File: config.mk
export PLATFORM = asap7
export DESIGN_NAME = piksel_paketleyici
export DESIGN_NICKNAME = d
export VERILOG_FILES = /design/src/rtl/piksel_paketleyici.sv
export SDC_FILE = /design/constraint.sdc
export NUM_CORES = 1
export LEC_CHECK = 0
export BUFFER_PORTS_ARGS = -buffer_cell BUFx2_ASAP7_75t_R
export CAP_MARGIN = 20
export CELL_PAD_IN_SITES_DETAIL_PLACEMENT = 0
export CELL_PAD_IN_SITES_GLOBAL_PLACEMENT = 1
export CORE_UTILIZATION = 35
export CORNER = WC
export CTS_CLUSTER_SIZE = 40
export DETAILED_ROUTE_END_ITERATION = 7
export PLACE_DENSITY = 0.6
export SETUP_SLACK_MARGIN = 10.0
export SLEW_MARGIN = 5
export SYNTH_ARGS = -nofsm -noshare
export SYNTH_HDL_FRONTEND = slang
export SYNTH_SLANG_ARGS = --single-unit
File: constraint.sdc
# times in ps, capacitances in fF
create_clock -name clk_i -period 883 [get_ports clk_i]
set_input_delay 176.6 -clock clk_i [delete_from_list [all_inputs] [get_ports clk_i]]
set_output_delay 176.6 -clock clk_i [all_outputs]
set_load 1 [all_outputs]
File: src/rtl/piksel_paketleyici.sv
// Packs decoded pixels into bus words, counts pixels per frame, zero-pads and flags the last word.
// Define PAKET_BIG_ENDIAN_EN to place the first pixel of a word in the top lane.
module piksel_paketleyici #(
  parameter int PIXEL_BIT  = 8,
  parameter int WB_BIT     = 32,
  parameter int IMG_PIXELS = 4096
) (
  input  logic                 clk_i,
  input  logic                 rst_i,
  input  logic [PIXEL_BIT-1:0] pix_veri_i,
  input  logic                 pix_gecerli_i,
  output logic                 pix_hazir_o,
  output logic [WB_BIT-1:0]    paket_veri_o,
  output logic                 paket_gecerli_o,
  output logic                 paket_son_o,
  input  logic                 paket_hazir_i,
  output logic                 cerceve_bitti_o
);

  localparam int unsigned LANES = WB_BIT / PIXEL_BIT;
  localparam int          LW    = (LANES > 1) ? $clog2(LANES) : 1;
  localparam int          CW    = (IMG_PIXELS > 1) ? $clog2(IMG_PIXELS) : 1;
  localparam logic [LW-1:0] LANE_LAST = LW'(LANES - 1);
  localparam logic [CW-1:0] PIX_LAST  = CW'(IMG_PIXELS - 1);

  logic              rdy_q;
  logic [LW-1:0]     lane_q, lane_d;
  logic [CW-1:0]     cnt_q, cnt_d;
  logic [WB_BIT-1:0] acc_q, acc_d;
  logic [WB_BIT-1:0] veri_q, veri_d;
  logic              gecerli_q, gecerli_d;
  logic              son_q, son_d;
  logic              bitti_q, bitti_d;

  logic              in_last;
  logic              word_end;
  logic              in_fire;
  logic              out_fire;
  logic [WB_BIT-1:0] slot;

  always_comb begin
    in_last  = (cnt_q == PIX_LAST);
    word_end = (lane_q == LANE_LAST) || in_last;
    // Only a word-completing pixel can be refused, and only while the output is stalled.
    pix_hazir_o = rdy_q && !(word_end && gecerli_q && !paket_hazir_i);
    in_fire  = pix_gecerli_i && pix_hazir_o;
    out_fire = gecerli_q && paket_hazir_i;

    slot = '0;
    for (int unsigned k = 0; k < LANES; k++) begin
      if (lane_q == LW'(k)) begin
`ifdef PAKET_BIG_ENDIAN_EN
        slot[(LANES-1-k)*PIXEL_BIT +: PIXEL_BIT] = pix_veri_i;
`else
        slot[k*PIXEL_BIT +: PIXEL_BIT] = pix_veri_i;
`endif
      end
    end

    lane_d    = lane_q;
    cnt_d     = cnt_q;
    acc_d     = acc_q;
    veri_d    = veri_q;
    gecerli_d = gecerli_q;
    son_d     = son_q;
    bitti_d   = out_fire && son_q;

    if (out_fire) begin
      gecerli_d = 1'b0;
      son_d     = 1'b0;
    end

    // A completing word overrides the drain above, so valid stays high without a bubble.
    if (in_fire) begin
      cnt_d = in_last ? '0 : cnt_q + CW'(1);
      if (word_end) begin
        lane_d    = '0;
        acc_d     = '0;
        veri_d    = acc_q | slot;
        gecerli_d = 1'b1;
        son_d     = in_last;
      end else begin
        lane_d = lane_q + LW'(1);
        acc_d  = acc_q | slot;
      end
    end
  end

  always_ff @(posedge clk_i or posedge rst_i) begin
    if (rst_i) begin
      rdy_q     <= 1'b0;
      lane_q    <= '0;
      cnt_q     <= '0;
      acc_q     <= '0;
      veri_q    <= '0;
      gecerli_q <= 1'b0;
      son_q     <= 1'b0;
      bitti_q   <= 1'b0;
    end else begin
      rdy_q     <= 1'b1;
      lane_q    <= lane_d;
      cnt_q     <= cnt_d;
      acc_q     <= acc_d;
      veri_q    <= veri_d;
      gecerli_q <= gecerli_d;
      son_q     <= son_d;
      bitti_q   <= bitti_d;
    end
  end

  assign paket_veri_o    = veri_q;
  assign paket_gecerli_o = gecerli_q;
  assign paket_son_o     = son_q;
  assign cerceve_bitti_o = bitti_q;

endmodule

Yosys cells after proc, flatten, opt, wreduce, memory -nomap -nowiden
Index checks and enable logic that the tools add are counted.

cells by class
  multiply operators = 0
  muxes and demuxes = 13
  $add $sub $neg = 2
  equality and inequality tests = 4
  reduce and logical (&&, ||, !) cells = 11
  bitwise gates (word level) = 1
  shift operators = 0
  divide/modulo/power cells = 0
  $lt $le $gt $ge = 0

operators with widths
  cell                                                                   count
  32-bit two-way mux                                                     1
  8-bit two-way mux                                                      4
  32-bit OR                                                              1
  12-bit by 1-bit adder with 12-bit output, second input constant        1
  12-bit equality test, second input constant                            1
  12-bit two-way mux                                                     1
  1-bit logical AND                                                      6
  1-bit two-way mux                                                      6
  2-bit equality test, second input constant                             2
  2-bit by 1-bit adder with 2-bit output, second input constant          1
  2-bit by 1-bit equality test with 1-bit output, second input constant  1
  1-bit logical NOT                                                      2
  2-bit logical NOT                                                      1
  2-bit two-way mux                                                      1
  2-bit AND reduction                                                    1
  1-bit logical OR                                                       1

storage, ports and cells
  memories kept = 0
  memory bits (writable) = 0
  latch bits = 0
  flip-flop bits (word level) = 82
  word-level logic and storage cells = 39
  ROM bits = 0

Longest topological paths before layout
Gate-level depths: netlist (run 1).

  depth after elaboration = 8
  depth in mapped cells = 8
  depth with buffers taken out = 5

Worst setup path before layout (run 1)
No wires, ideal clock.

  kind = in2reg
  start point = input paket_hazir_i
  end point = register son_q (netlist: paket_son_o)
  path buffers = 1
  slack = 407.0 ps
  library setup time = 39.4 ps
  stages = 6
  data required time = 843.6 ps
  arrival time = 436.7 ps
  path through = OR4x1 NAND3x1 AOI21x1 BUFx2 AO221x1 OAI21x1

between the ends
  cells in the longest elaborated chain, start to end = 6
  elaborated cells on any way between the ends = 9

RTL lines
  item                   line  RTL
  from (decl)            16    input logic paket_hazir_i,
  1-bit logical NOT      45    pix_hazir_o = rdy_q && !(word_end && gecerli_q && !paket_hazir_i);
  1-bit logical AND      45
  1-bit logical NOT      45
  1-bit logical AND      45
  1-bit logical AND      46    in_fire = pix_gecerli_i && pix_hazir_o;
  1-bit two-way mux (*)  74    if (in_fire) begin
  named net son_d        32    logic son_q, son_d;
  to (signal assigned)   106   son_q <= son_d;
  to (decl)              32

The timed path passes the listed nets; every way through them passes the cells marked *.
A chain may end at the register's enable or synchronous reset.

Worst setup path in the final report (run 1)
  start point = register cnt_q[0]
  end point = output pix_hazir_o

between the ends
  cells in the longest elaborated chain, start to end = 6

RTL lines
  item                             line  RTL
  from (decl)                      28    logic [CW-1:0] cnt_q, cnt_d;
  from (signal assigned)           102   cnt_q <= cnt_d;
  12-bit equality test             42    in_last = (cnt_q == PIX_LAST);
  1-bit logical OR                 43    word_end = (lane_q == LANE_LAST) || in_last;
  1-bit logical AND (2 in series)  45
  1-bit logical NOT                45
  1-bit logical AND                45
  to (decl)                        12    output logic pix_hazir_o,

No other way between the ends.

==> results.md, run 1 <==
- The kind of start point of the critical path is a flip-flop.
- The number of top-level pins is 48.
- The placeable core area is roughly 160 sq um.
- The quantity of I/O buffers inserted on ports is 47.
- Buffers added to address setup during post-CTS repair amount to 0.
- The number of max-slew violations in the final report is 0.
- Max-cap violations in this run came to 0.
- The post-layout minimum cycle time is 617 ps.
- The analysis attributes to cell leakage a power of 579 nW.
- The maximum number of pins on one net before global-route repair is 48.
- After clock tree synthesis, the flow added hold-fix buffers numbering 0.
- The worst hold-check path type is reg -> reg.
- The area of all placed cells without fillers is 66.2 sq um.
- In this run the cell area measured after placement is 64.4 sq um.
- For this run, design rule violations remaining after detail routing come to 0.
- For this run, the total global-route usage over all layers was measured as 0.0687.
- The repair_antennas step left the layout with diodes totalling 0.
- STA puts the critical path data arrival time at 440 ps.
- The total number of vias is 3716.
- The count of nets left with antenna violations once routing finished came out at 0.
- The final design utilization is 0.422.
- The number of nets at the end of the flow is 517.
- The fraction of layout cells with a size suffix above 1 is 0.287.
- Summing every instance area after synthesis gives 56.2 sq um.
- The timing-limited maximum frequency is 1620 MHz.
- The count of final setup violators is 0.
- The post-synthesis instance total is 380.
- The first-pass GRT wire length is 1.80 mm.
- The row count is 46.
- The signal on the critical path passes through OR5x1 > NOR2x2 > NAND2x1 > AND3x1 > BUFx2.
- The die covers 215 sq um.
- The mean routed wirelength per cell is 1.89 microns.
- Clock-pin slew was measured on the worst setup and hold paths at around 37 ps.
- The fraction of the yosys area taken by sequential cells is 0.553.
- The half-perimeter wire length of the detailed placement result is 755 microns.
- The sum of overflow across all layers after global routing is 0.
- The total clock buffers created by CTS is 9.
- Clock latency on the worst-skew pair, taken at its later pin, is 94 ps.
- The clock passes through at most 2 buffers.
- After the flow finishes, the layout carries non-filler instances totaling roughly 600.
- The die width is 14.7 microns.
- The depth of the CTS H-tree is 3.
- The share of the synthesized area in the top cell type is 0.553.
- The vias per cell is 6.18.
- In this run, post-CTS repair resized a total of 0 instances.
- The first detailed-routing pass took 3 iterations.
- The master of the slowest instance on the critical path is DFFASRHQNx1.
- The first routing iteration left between 100 and 150 violations.
- The number of hold violations in the final report is 0.
- Power spread over the standard cell area amounts to 5310 nW/um^2.
- The slew at the pin closest to its max-slew limit is 231 ps.
- Of the available clock period, the critical path in the final layout requires 0.699.
- The number of clock sinks is 82.
- Setup repair after global routing left no endpoint under its margin.
- The worst-case clock skew is approximately 6.2 ps.
- The worst supply voltage drop on vdd is 1050 uV.
- The die height is 14.7 microns.
- The run finished with clean final reports.
- The final estimated routing congestion in global placement is 0.518.
- The count of fill cells added during filler insertion is 850.
- The initial core utilization is 0.358.
- The via count of the first global-routing pass is 3472.
- For this run, the number of Yosys warnings is 1.
- Along the worst path, the maximum fanout reaches 6.
- The relative slew slack is 0.277.
- In this run the clock root is driven by a BUFx4.
- The prevailing post-synth register cell is DFFASRHQNx1.
- The final hold slack is 97.8 ps.
- The worst reg2reg path startpoint is cnt_q[0].
- From synthesis to final layout, the design area changed by 17.9%.
- The largest total area in the synthesized netlist belongs to DFFASRHQNx1.
- In this design, the stage delay of the slowest critical-path cell is between 100 and 150 ps.
- The routed design has 1.14 mm of wire.
- Of all flip-flops after synthesis, the portion carrying an async set or reset was 1.00.
- The required time at the worst-slack endpoint is between 700 and 800 ps.
- Once placement completed, the tool counted placed cells totaling around 590.
- By area the synthesized netlist is led by DFFASRHQNx1, AO21x1, OA21x2.
- Dividing the synthesized area by the synthesized cell count gives 0.148 sq um.
- The clock tree from TritonCTS is built.
- The startpoint-to-endpoint class of the critical path is reg -> out.
- The origin of the worst min-delay path is cnt_q[1].
- The kind of capture point of the worst setup path is an output pin.
- Adding up every negative setup slack in the final design gives 0 ps.
- The post-synthesis cell type count is 30.
- The synthesized design contains 82 register bits.
- The worst setup path startpoint is cnt_q[0].
[cells in the final DEF (no fill, tap or decap), types with 9 or more instances in the layout]
cell type,n
AND3x1,26
BUFx4,9
AO21x1,54
INVx1,70
AND2x2,12
NAND2x1,10
OR3x1,16
OA21x2,33
BUFx2,50
TIEHIx1,83
DFFASRHQNx1,82
OR2x2,18
[worst max-delay path: cells and delay by family (launching register included)]
family        cells  cell delay, ps
flops             1             126
buf+inv           1              30
simple gates      4             190
[layer usage]
metal,track usage,share of wire,vias up,routed length (microns)
M7,0,0,-,0
M6,0,0,0,0
M5,0.0262,0.031,0,35
M4,0.0207,0.068,40,77
M3,0.126,0.47,162,537
M2,0.167,0.43,2134,486
M1,-,-,1380,-
[cells in the mapped netlist (all sizes together), types with 2 or more instances]
cell / count
OR4: 5
XOR2: 8
OR2: 19
INV: 71
AND3: 26
OA21: 33
BUF: 18
OR3: 16
OR5: 2
AND2: 12
AO21: 58
OAI21: 3
DFFASRHQN: 82
NOR2: 8
NAND2: 10
XNOR2: 2
[final timing paths]
| kind | endpoint | slack [ps] | depth (start not counted) |
|---|---|---|---|
| worst max-delay path | pix_hazir_o | 266 | 5 |
| worst min register to register | cnt_q[1] | 98 | 1 |
| max in group asynchronous | lane_q[0] | 562 | 3 |
| worst max register to register | paket_veri_o[12] | 272 | 5 |
| worst min-delay path | cnt_q[1] | 98 | 1 |
| min in group asynchronous | paket_veri_o[3] | 115 | 2 |
[registers in the layout (all words and copies together), names as in the netlist]
name / count
lane_q: 2
cerceve_bitti_o: 1
acc_q: 32
paket_son_o: 1
cnt_q: 12
rdy_q: 1
paket_veri_o: 32
paket_gecerli_o: 1
[kinds of logic after synthesis]
| kind of cell | synth area share |
|---|---|
| xor+xnor | 0.0288 |
| compound gates | 0.171 |
| other cells | 0.000779 |
| simple gates | 0.160 |
| flops | 0.553 |
| buf+inv | 0.0859 |
[area by class of cell]
cell class,count,area [sq um],area share
clock buffers,14,1.72,0.0260
inverters,71,3.13,0.0473
well taps,92,2.68,0.0405
repair buffers,50,3.66,0.0553
tie cells,83,3.63,0.0548
flip-flops and latches,82,31.1,0.470
multi-input cells,208,20.2,0.305
clock inverters,1,0.0729,0.00110
[stage by stage]
stage / setup slack (ps) / power (mW)
after CTS: 259 / 0.355
after detailed placement: 283 / 0.299
after floorplan: 327 / 0.267
final: 266 / 0.352
after global routing: 240 / 0.368
after global placement: 293 / 0.299
[where the power goes]
part	total (mW)	switching (mW)	internal (mW)	leakage [nW]
clock	0.0559	0.0277	0.0282	31.0
combinational	0.142	0.0666	0.0755	358
sequential	0.153	0.0193	0.134	190
Note: power is estimated with default switching activity, not from simulation.
==> inputs of run 2 (changes only) <==
Settings changed: PLACE_DENSITY 0.6 to 0.63.
Clock period 883 ps to 498 ps, I/O delays scaled along.
==> results.md, run 2 (synthesized netlist as in run 1, its figures left out) <==
- The number of clock sinks is 82 (unchanged).
- The worst setup path startpoint is cnt_q[4].
- The half-perimeter wire length of the detailed placement result came to 782 microns (+3.5%).
- The diode insertion count for antenna repair is 0 (unchanged).
- The number of optimization iterations in the first detailed-route pass is 4 (+1).
- The tightest min-delay check is of the in -> reg type.
- The worst supply voltage drop on vdd is 2040 uV (+95%).
- The count of fill cells added during filler insertion is 848 (-0.24%).
- Timing would allow up to ~2100 MHz.
- The worst reg2reg path endpoint is acc_q[1].
- The worst path in the final design needs a cycle of 476 ps, including I/O delays and setup.
- The fraction of layout cells with a size suffix above 1 is 0.318 (+0.0308).
- The post-detailed-placement cell area is 65.4 sq um (+1.5%).
- Setup repair after global routing could not meet its margin everywhere.
- The number of cells on the worst reg-to-reg path is 7 (+2).
- The mean routed wirelength per cell came to 1.84 microns (-2.9%).
- The number of top-level pins is 48 (unchanged).
- The remaining number of nets flagged by the antenna check after routing came to 0 (unchanged).
- The quantity of I/O buffers inserted on ports is 47 (unchanged).
- The worst-skew pair later-pin latency is 94 ps (about the same).
- The total number of vias is 3836 (+3.2%).
- The first-pass GRT wire length came to 1.78 mm (-1.4%).
- The area of all placed cells without fillers is 68.1 sq um (+2.9%).
- The via count of the first global-routing pass is 3431 (-1.2%).
- The post-cts hold buffer count came to 0 (unchanged).
- The number of nets at the end of the flow is 539 (+4.3%).
- In this run the clock root is driven by a BUFx4.
- The kind of capture point of the worst setup path is an output pin.
- The power density over cell area is 9390 nW/um^2 (+77%).
- The biggest cell delay along the critical path is 98 ps (-28 ps).
- The maximum buffer depth of the clock tree came to 2 (unchanged).
- The depth of the CTS H-tree is 3 (unchanged).
- The full die area was 215 sq um (unchanged).
- The slew at the pin closest to its max-slew limit is 182 ps (-49.6 ps).
- The run finished with clean final reports.
- The maximum number of pins on one net before global-route repair is 41 (-15%).
- STA classifies the critical path startpoint as a flip-flop.
- The worst register-to-register path begins at cnt_q[4].
- The worst-case clock skew is 6.81 ps (+0.558 ps).
- The number of design-rule violations left by the first detailed-router iteration is 129 (+19%).
- The aggregate global-route resource usage is 0.0674 (-0.00124).
- The reg-to-reg setup timing slack was 25 ps (-247 ps).
- The share of the clock period used by the worst path after layout is 0.955.
- The sum of overflow across all layers after global routing is 0 (unchanged).
- The number of max-capacitance violations reported is 0 (unchanged).
- The required time at the worst-slack endpoint is 398 ps (-308 ps).
- The total wire length is 1.15 mm (+0.79%).
- The critical path ends at pix_hazir_o.
- The library cell used most frequently in the layout, excluding fill and tap cells, is TIEHIx1.
- The total clock buffers created by CTS is 9 (unchanged).
- The placeable core area is 157 sq um (unchanged).
- The smallest setup slack after layout is 22.4 ps (-244 ps).
- The critical path in this run is classified as reg -> out.
- The setup TNS was 0 ps (unchanged).
- The die height is 14.7 microns (unchanged).
- The minimum setup slack after placement is 39.5 ps (-243 ps).
- Leaving out fill and tap cells, the most frequent cells in the layout are TIEHIx1, DFFASRHQNx1, INVx1.
- The initial core utilization is 0.358 (unchanged).
- The M4 wirelength from detailed routing is 79 microns (+2.6%).
- The die width is 14.7 microns (unchanged).
- The total length of routed M3 wires came to 546 microns (+1.7%).
- The clock-pin transition on the worst setup and hold timing paths is 40 ps (+3 ps).
- The data arrival time of the critical path is 376 ps (-64 ps).
- Compared with the post-synthesis result, the final layout area differs by 21.3%.
- On the critical path, the stage with the largest delay is an instance of DFFASRHQNx1.
- The number of max-slew violations in the final report came to 0 (unchanged).
- The signal on the critical path passes through OR5x1 > NOR2x2 > NAND2x1 > AND3x1 > BUFx3.
- The maximum net fanout on the critical path came to 2 (-4).
- The vias per cell is 6.15 (-0.58%).
- The final estimated routing congestion in global placement is 0.534 (+3.1%).
- The static power due to leakage was 616 nW (+6.3%).
- The total power draw was 640 uW (+82%).
- The row count is 46 (unchanged).
- TritonCTS built the clock tree.
- The relative slew slack is 0.432 (+0.155).
- The number of hold violations in the final report is 0 (unchanged).
- The DRC violation count after routing is 0 (unchanged).
- The wire length the detailed router placed on M2 was 478 microns (-1.6%).
- The count of final setup violators was 0 (unchanged).
-- run 2: stage by stage --
stage	utilization	std cells	hold slack, ps
global route	0.434	624	16.5
floorplan	-	462	89.2
finish	0.434	624	25.9
CTS	0.432	620	21.4
detailed placement	0.417	597	98.4
global placement	0.417	597	99.2
-- run 2: cell type report --
class                           count  area, sq um  share of cell area
Inverter                           71         3.13              0.0460
Clock inverter                      3        0.219             0.00321
Sequential cell                    82         31.1               0.456
Clock buffer                       13         1.68              0.0246
Tap cell                           92         2.68              0.0394
Multi-Input combinational cell    209         20.3               0.298
Tie cell                           83         3.63              0.0533
Timing Repair Buffer               71         5.39              0.0792
-- run 2: report_power, final --
part	leakage [nW]	internal (mW)	switching, mW
Sequential	190	0.237	0.0275
Combinational	393	0.144	0.127
Clock	33.1	0.0511	0.0520
Total	616	0.432	0.207
-- run 2: how the worst min path moves through the flow --
stage	from	depth (start not counted)	slack (ps)	to
finish	paket_hazir_i	2	26	paket_gecerli_o
global route	paket_hazir_i	2	17	paket_gecerli_o
CTS	paket_hazir_i	2	21	paket_gecerli_o
detailed placement	cnt_q[11]	1	98	paket_son_o
global placement	paket_son_o	2	99	cerceve_bitti_o
floorplan	paket_hazir_i	1	89	paket_gecerli_o
-- run 2: critical path: cells and delay by family (launching register included) --
kind                   cells  cell delay, ps
buffers and inverters      1              27
flip-flops                 1              98
AND/OR/NAND/NOR            4             156
-- run 2: routing by layer --
metal  vias up  track usage  part of all wire
M7           -            0                 0
M6           0            0                 0
M5           0       0.0273             0.037
M4          39       0.0194             0.069
M3         175        0.126              0.48
M2        2195        0.159              0.42
M1        1427            -                 -
-- run 2: repair_timing --
| action | 4_1_cts | 5_1_grt |
|---|---|---|
| setup endpoints to repair | 1 | 6 |
| gates cloned | 0 | 1 |
| setup buffers | 7 | 3 |
| pin swaps | 1 | 3 |
| gates resized for setup | 0 | 1 |
==> inputs of run 3 (changes only) <==
Settings changed: CORE_UTILIZATION 35 to 43, PLACE_DENSITY 0.63 to 0.74.
==> results.md, run 3 (synthesized netlist as in run 1, its figures left out) <==
- The flow ran to the end, and the final reports show no timing, DRC or antenna violations.
- The first-pass GRT wire length is 1.77 mm (-0.39%).
- The buffers plus inverters on the worst setup path is 1 (unchanged).
- The count of final setup violators is 0 (unchanged).
- The number of max-slew violations in the final report came to 0 (unchanged).
- The quantity of I/O buffers inserted on ports was 47 (unchanged).
- The total clock buffers created by CTS was 9 (unchanged).
- The worst-case clock skew is 6.54 ps (-0.265 ps).
- The worst-skew pair later-pin latency was 93 ps (about the same).
- The gate family responsible for the most delay along the worst path is simple AND/OR/NAND/NOR gates.
- The number of hold violations in the final report came to 0 (unchanged).
- The number of optimization iterations in the first detailed-route pass is 4 (unchanged).
- The maximum buffer depth of the clock tree came to 2 (unchanged).
- The number of design-rule violations left by the first detailed-router iteration is 68 (-47%).
- The number of standard cells in the layout, taps in and fillers out is 609 (-2.4%).
- The die height is 13.4 microns (-8.4%).
- The timing endpoint of the critical path is pix_hazir_o.
- The tightest min-delay check is of the in -> reg type.
- The full die area is 180 sq um (-16%).
- Setup repair after global routing could not meet its margin everywhere.
- The power density over cell area is 9380 nW/um^2 (about the same).
- The clock tree from TritonCTS is built.
- The worst reg2reg path startpoint is cnt_q[2].
- The fraction of layout cells with a size suffix above 1 is 0.309 (-0.00910).
- The sum of overflow across all layers after global routing is 0 (unchanged).
- The logic depth of the worst setup path including buffers is 5 (unchanged).
- The slowest stage of the critical path belongs to the cell DFFASRHQNx1.
- Traced cell by cell, the critical path runs through OR5x1 > NOR2x2 > NAND2x1 > AND3x1 > BUFx3.
- The number of max-capacitance violations reported is 0 (unchanged).
- The total length of routed M3 wires came to 551 microns (+0.92%).
- The count of placed standard cells including taps came to 584 (-2.2%).
- The initial core utilization is 0.435 (+0.0768).
- The maximum number of pins on one net before global-route repair was 41 (unchanged).
- The clock-pin transition on the worst setup and hold timing paths is 36 ps (-4 ps).
- The data arrival time of the critical path came to 382 ps (+6 ps).
- The number of top-level pins is 48 (unchanged).
- The biggest cell delay along the critical path came to 98 ps (about the same).
- The worst register-to-register path ends at paket_veri_o[0].
- The kind of start point of the critical path is a flip-flop.
- The clock root buffer is BUFx4.
- The post-cts hold buffer count came to 0 (unchanged).
- The number of clock sinks is 82 (unchanged).
- The post-layout minimum cycle time is 482 ps (+6.14 ps).
- The final hold slack was 27.6 ps (+1.76 ps).
- The relative slew slack is 0.394 (-0.0385).
- The count of fill cells added during filler insertion was 724 (-15%).
- The smallest setup slack after layout is 16.2 ps (-6.14 ps).
- In this run the worst setup path begins at cnt_q[2].
- The worst supply voltage drop on vdd is 2880 uV (+41%).
- Relative to the synthesized area, the layout overhead comes to 20.1%.
- The row count is 42 (-8.7%).
- The total wire length is 1.11 mm (-3.2%).
- The placeable core area is 129 sq um (-18%).
- The reg-to-reg setup timing slack is 21 ps (-4 ps).
- The half-perimeter wire length of the detailed placement result is 745 microns (-4.6%).
- The library cell used most frequently in the layout, excluding fill and tap cells, is TIEHIx1.
- The total number of vias came to 3792 (-1.1%).
- The share of the clock period used by the worst path after layout is 0.967 (+0.0123).
- The vias per cell was 6.23 (+1.3%).
- The maximum net fanout on the critical path is 2 (unchanged).
- The wire length the detailed router placed on M2 is 426 microns (-11%).
- The diode insertion count for antenna repair came to 0 (unchanged).
- The number of nets at the end of the flow is 534 (-0.93%).
- The final estimated routing congestion in global placement is 0.530 (-0.71%).
- The kind of capture point of the worst setup path is an output pin.
- The mean routed wirelength per cell was 1.82 microns (-0.85%).
- The die width is 13.4 microns (-8.4%).
- The M4 wirelength from detailed routing is 95 microns (+20%).
- The DRC violation count after routing was 0 (unchanged).
- The via count of the first global-routing pass came to 3585 (+4.5%).
- The total power draw is 633 uW (-1.1%).
- The aggregate global-route resource usage came to 0.0786 (+0.0112).
- The critical path is of the reg -> out type.
- The remaining number of nets flagged by the antenna check after routing is 0 (unchanged).
- In the layout the commonest cells are TIEHIx1, DFFASRHQNx1, INVx1.
- The depth of the CTS H-tree was 3 (unchanged).
- The number of cells on the worst reg-to-reg path is 6 (-1).
- The required time at the worst-slack endpoint is 398 ps (about the same).
- The minimum setup slack after placement is 33.6 ps (-5.88 ps).
- The slew at the pin closest to its max-slew limit is 194 ps (+12.3 ps).
- The static power due to leakage is 611 nW (-0.80%).
- The timing-limited maximum frequency is 2080 MHz (-1.3%).
run 3: how the worst min path moves through the flow:
stage	from	to	slack, ps	depth (start not counted)
floorplan	paket_hazir_i	paket_gecerli_o	89	1
global placement	cnt_q[11]	paket_son_o	95	1
detailed placement	cnt_q[11]	paket_son_o	96	1
CTS	paket_hazir_i	paket_gecerli_o	23	2
global route	paket_hazir_i	paket_gecerli_o	20	2
finish	paket_hazir_i	paket_gecerli_o	28	2
run 3: area by class of cell:
| type | count | area [sq um] | share of cell area |
|---|---|---|---|
| inverters | 71 | 3.13 | 0.0465 |
| clock buffers | 13 | 1.68 | 0.0248 |
| tie cells | 83 | 3.63 | 0.0538 |
| flip-flops and latches | 82 | 31.1 | 0.461 |
| repair buffers | 66 | 5.09 | 0.0754 |
| multi-input cells | 209 | 20.3 | 0.301 |
| well taps | 84 | 2.45 | 0.0363 |
| clock inverters | 1 | 0.0729 | 0.00108 |
run 3: layer usage:
metal  GRT usage  part of all wire  vias up
M2         0.177              0.38     2130
M1             -                 -     1415
M7             0                 0        -
M4        0.0222             0.086       37
M3         0.157              0.50      210
M6             0                 0        0
M5        0.0304             0.032        0
run 3: through the flow:
step	TNS, ps	utilization	cell area [sq um]
after detailed placement	0	0.502	64.8
after CTS	0	0.518	66.9
after floorplan	0	-	59.7
final	0	0.522	67.5
after global routing	-0.479	0.522	67.5
after global placement	0	0.502	64.8
run 3: timing repair:
item                       in CTS  in global routing
setup endpoints to repair       1                 21
cloned                          0                  1
pin swaps                       3                  2
gates resized for setup         0                  4
setup buffers                   5                  5
run 3: power by group:
group | internal, mW | switching (mW) | total (mW)
clock | 0.0498 | 0.0487 | 0.0985
sequential | 0.237 | 0.0296 | 0.267
combinational | 0.143 | 0.124 | 0.267
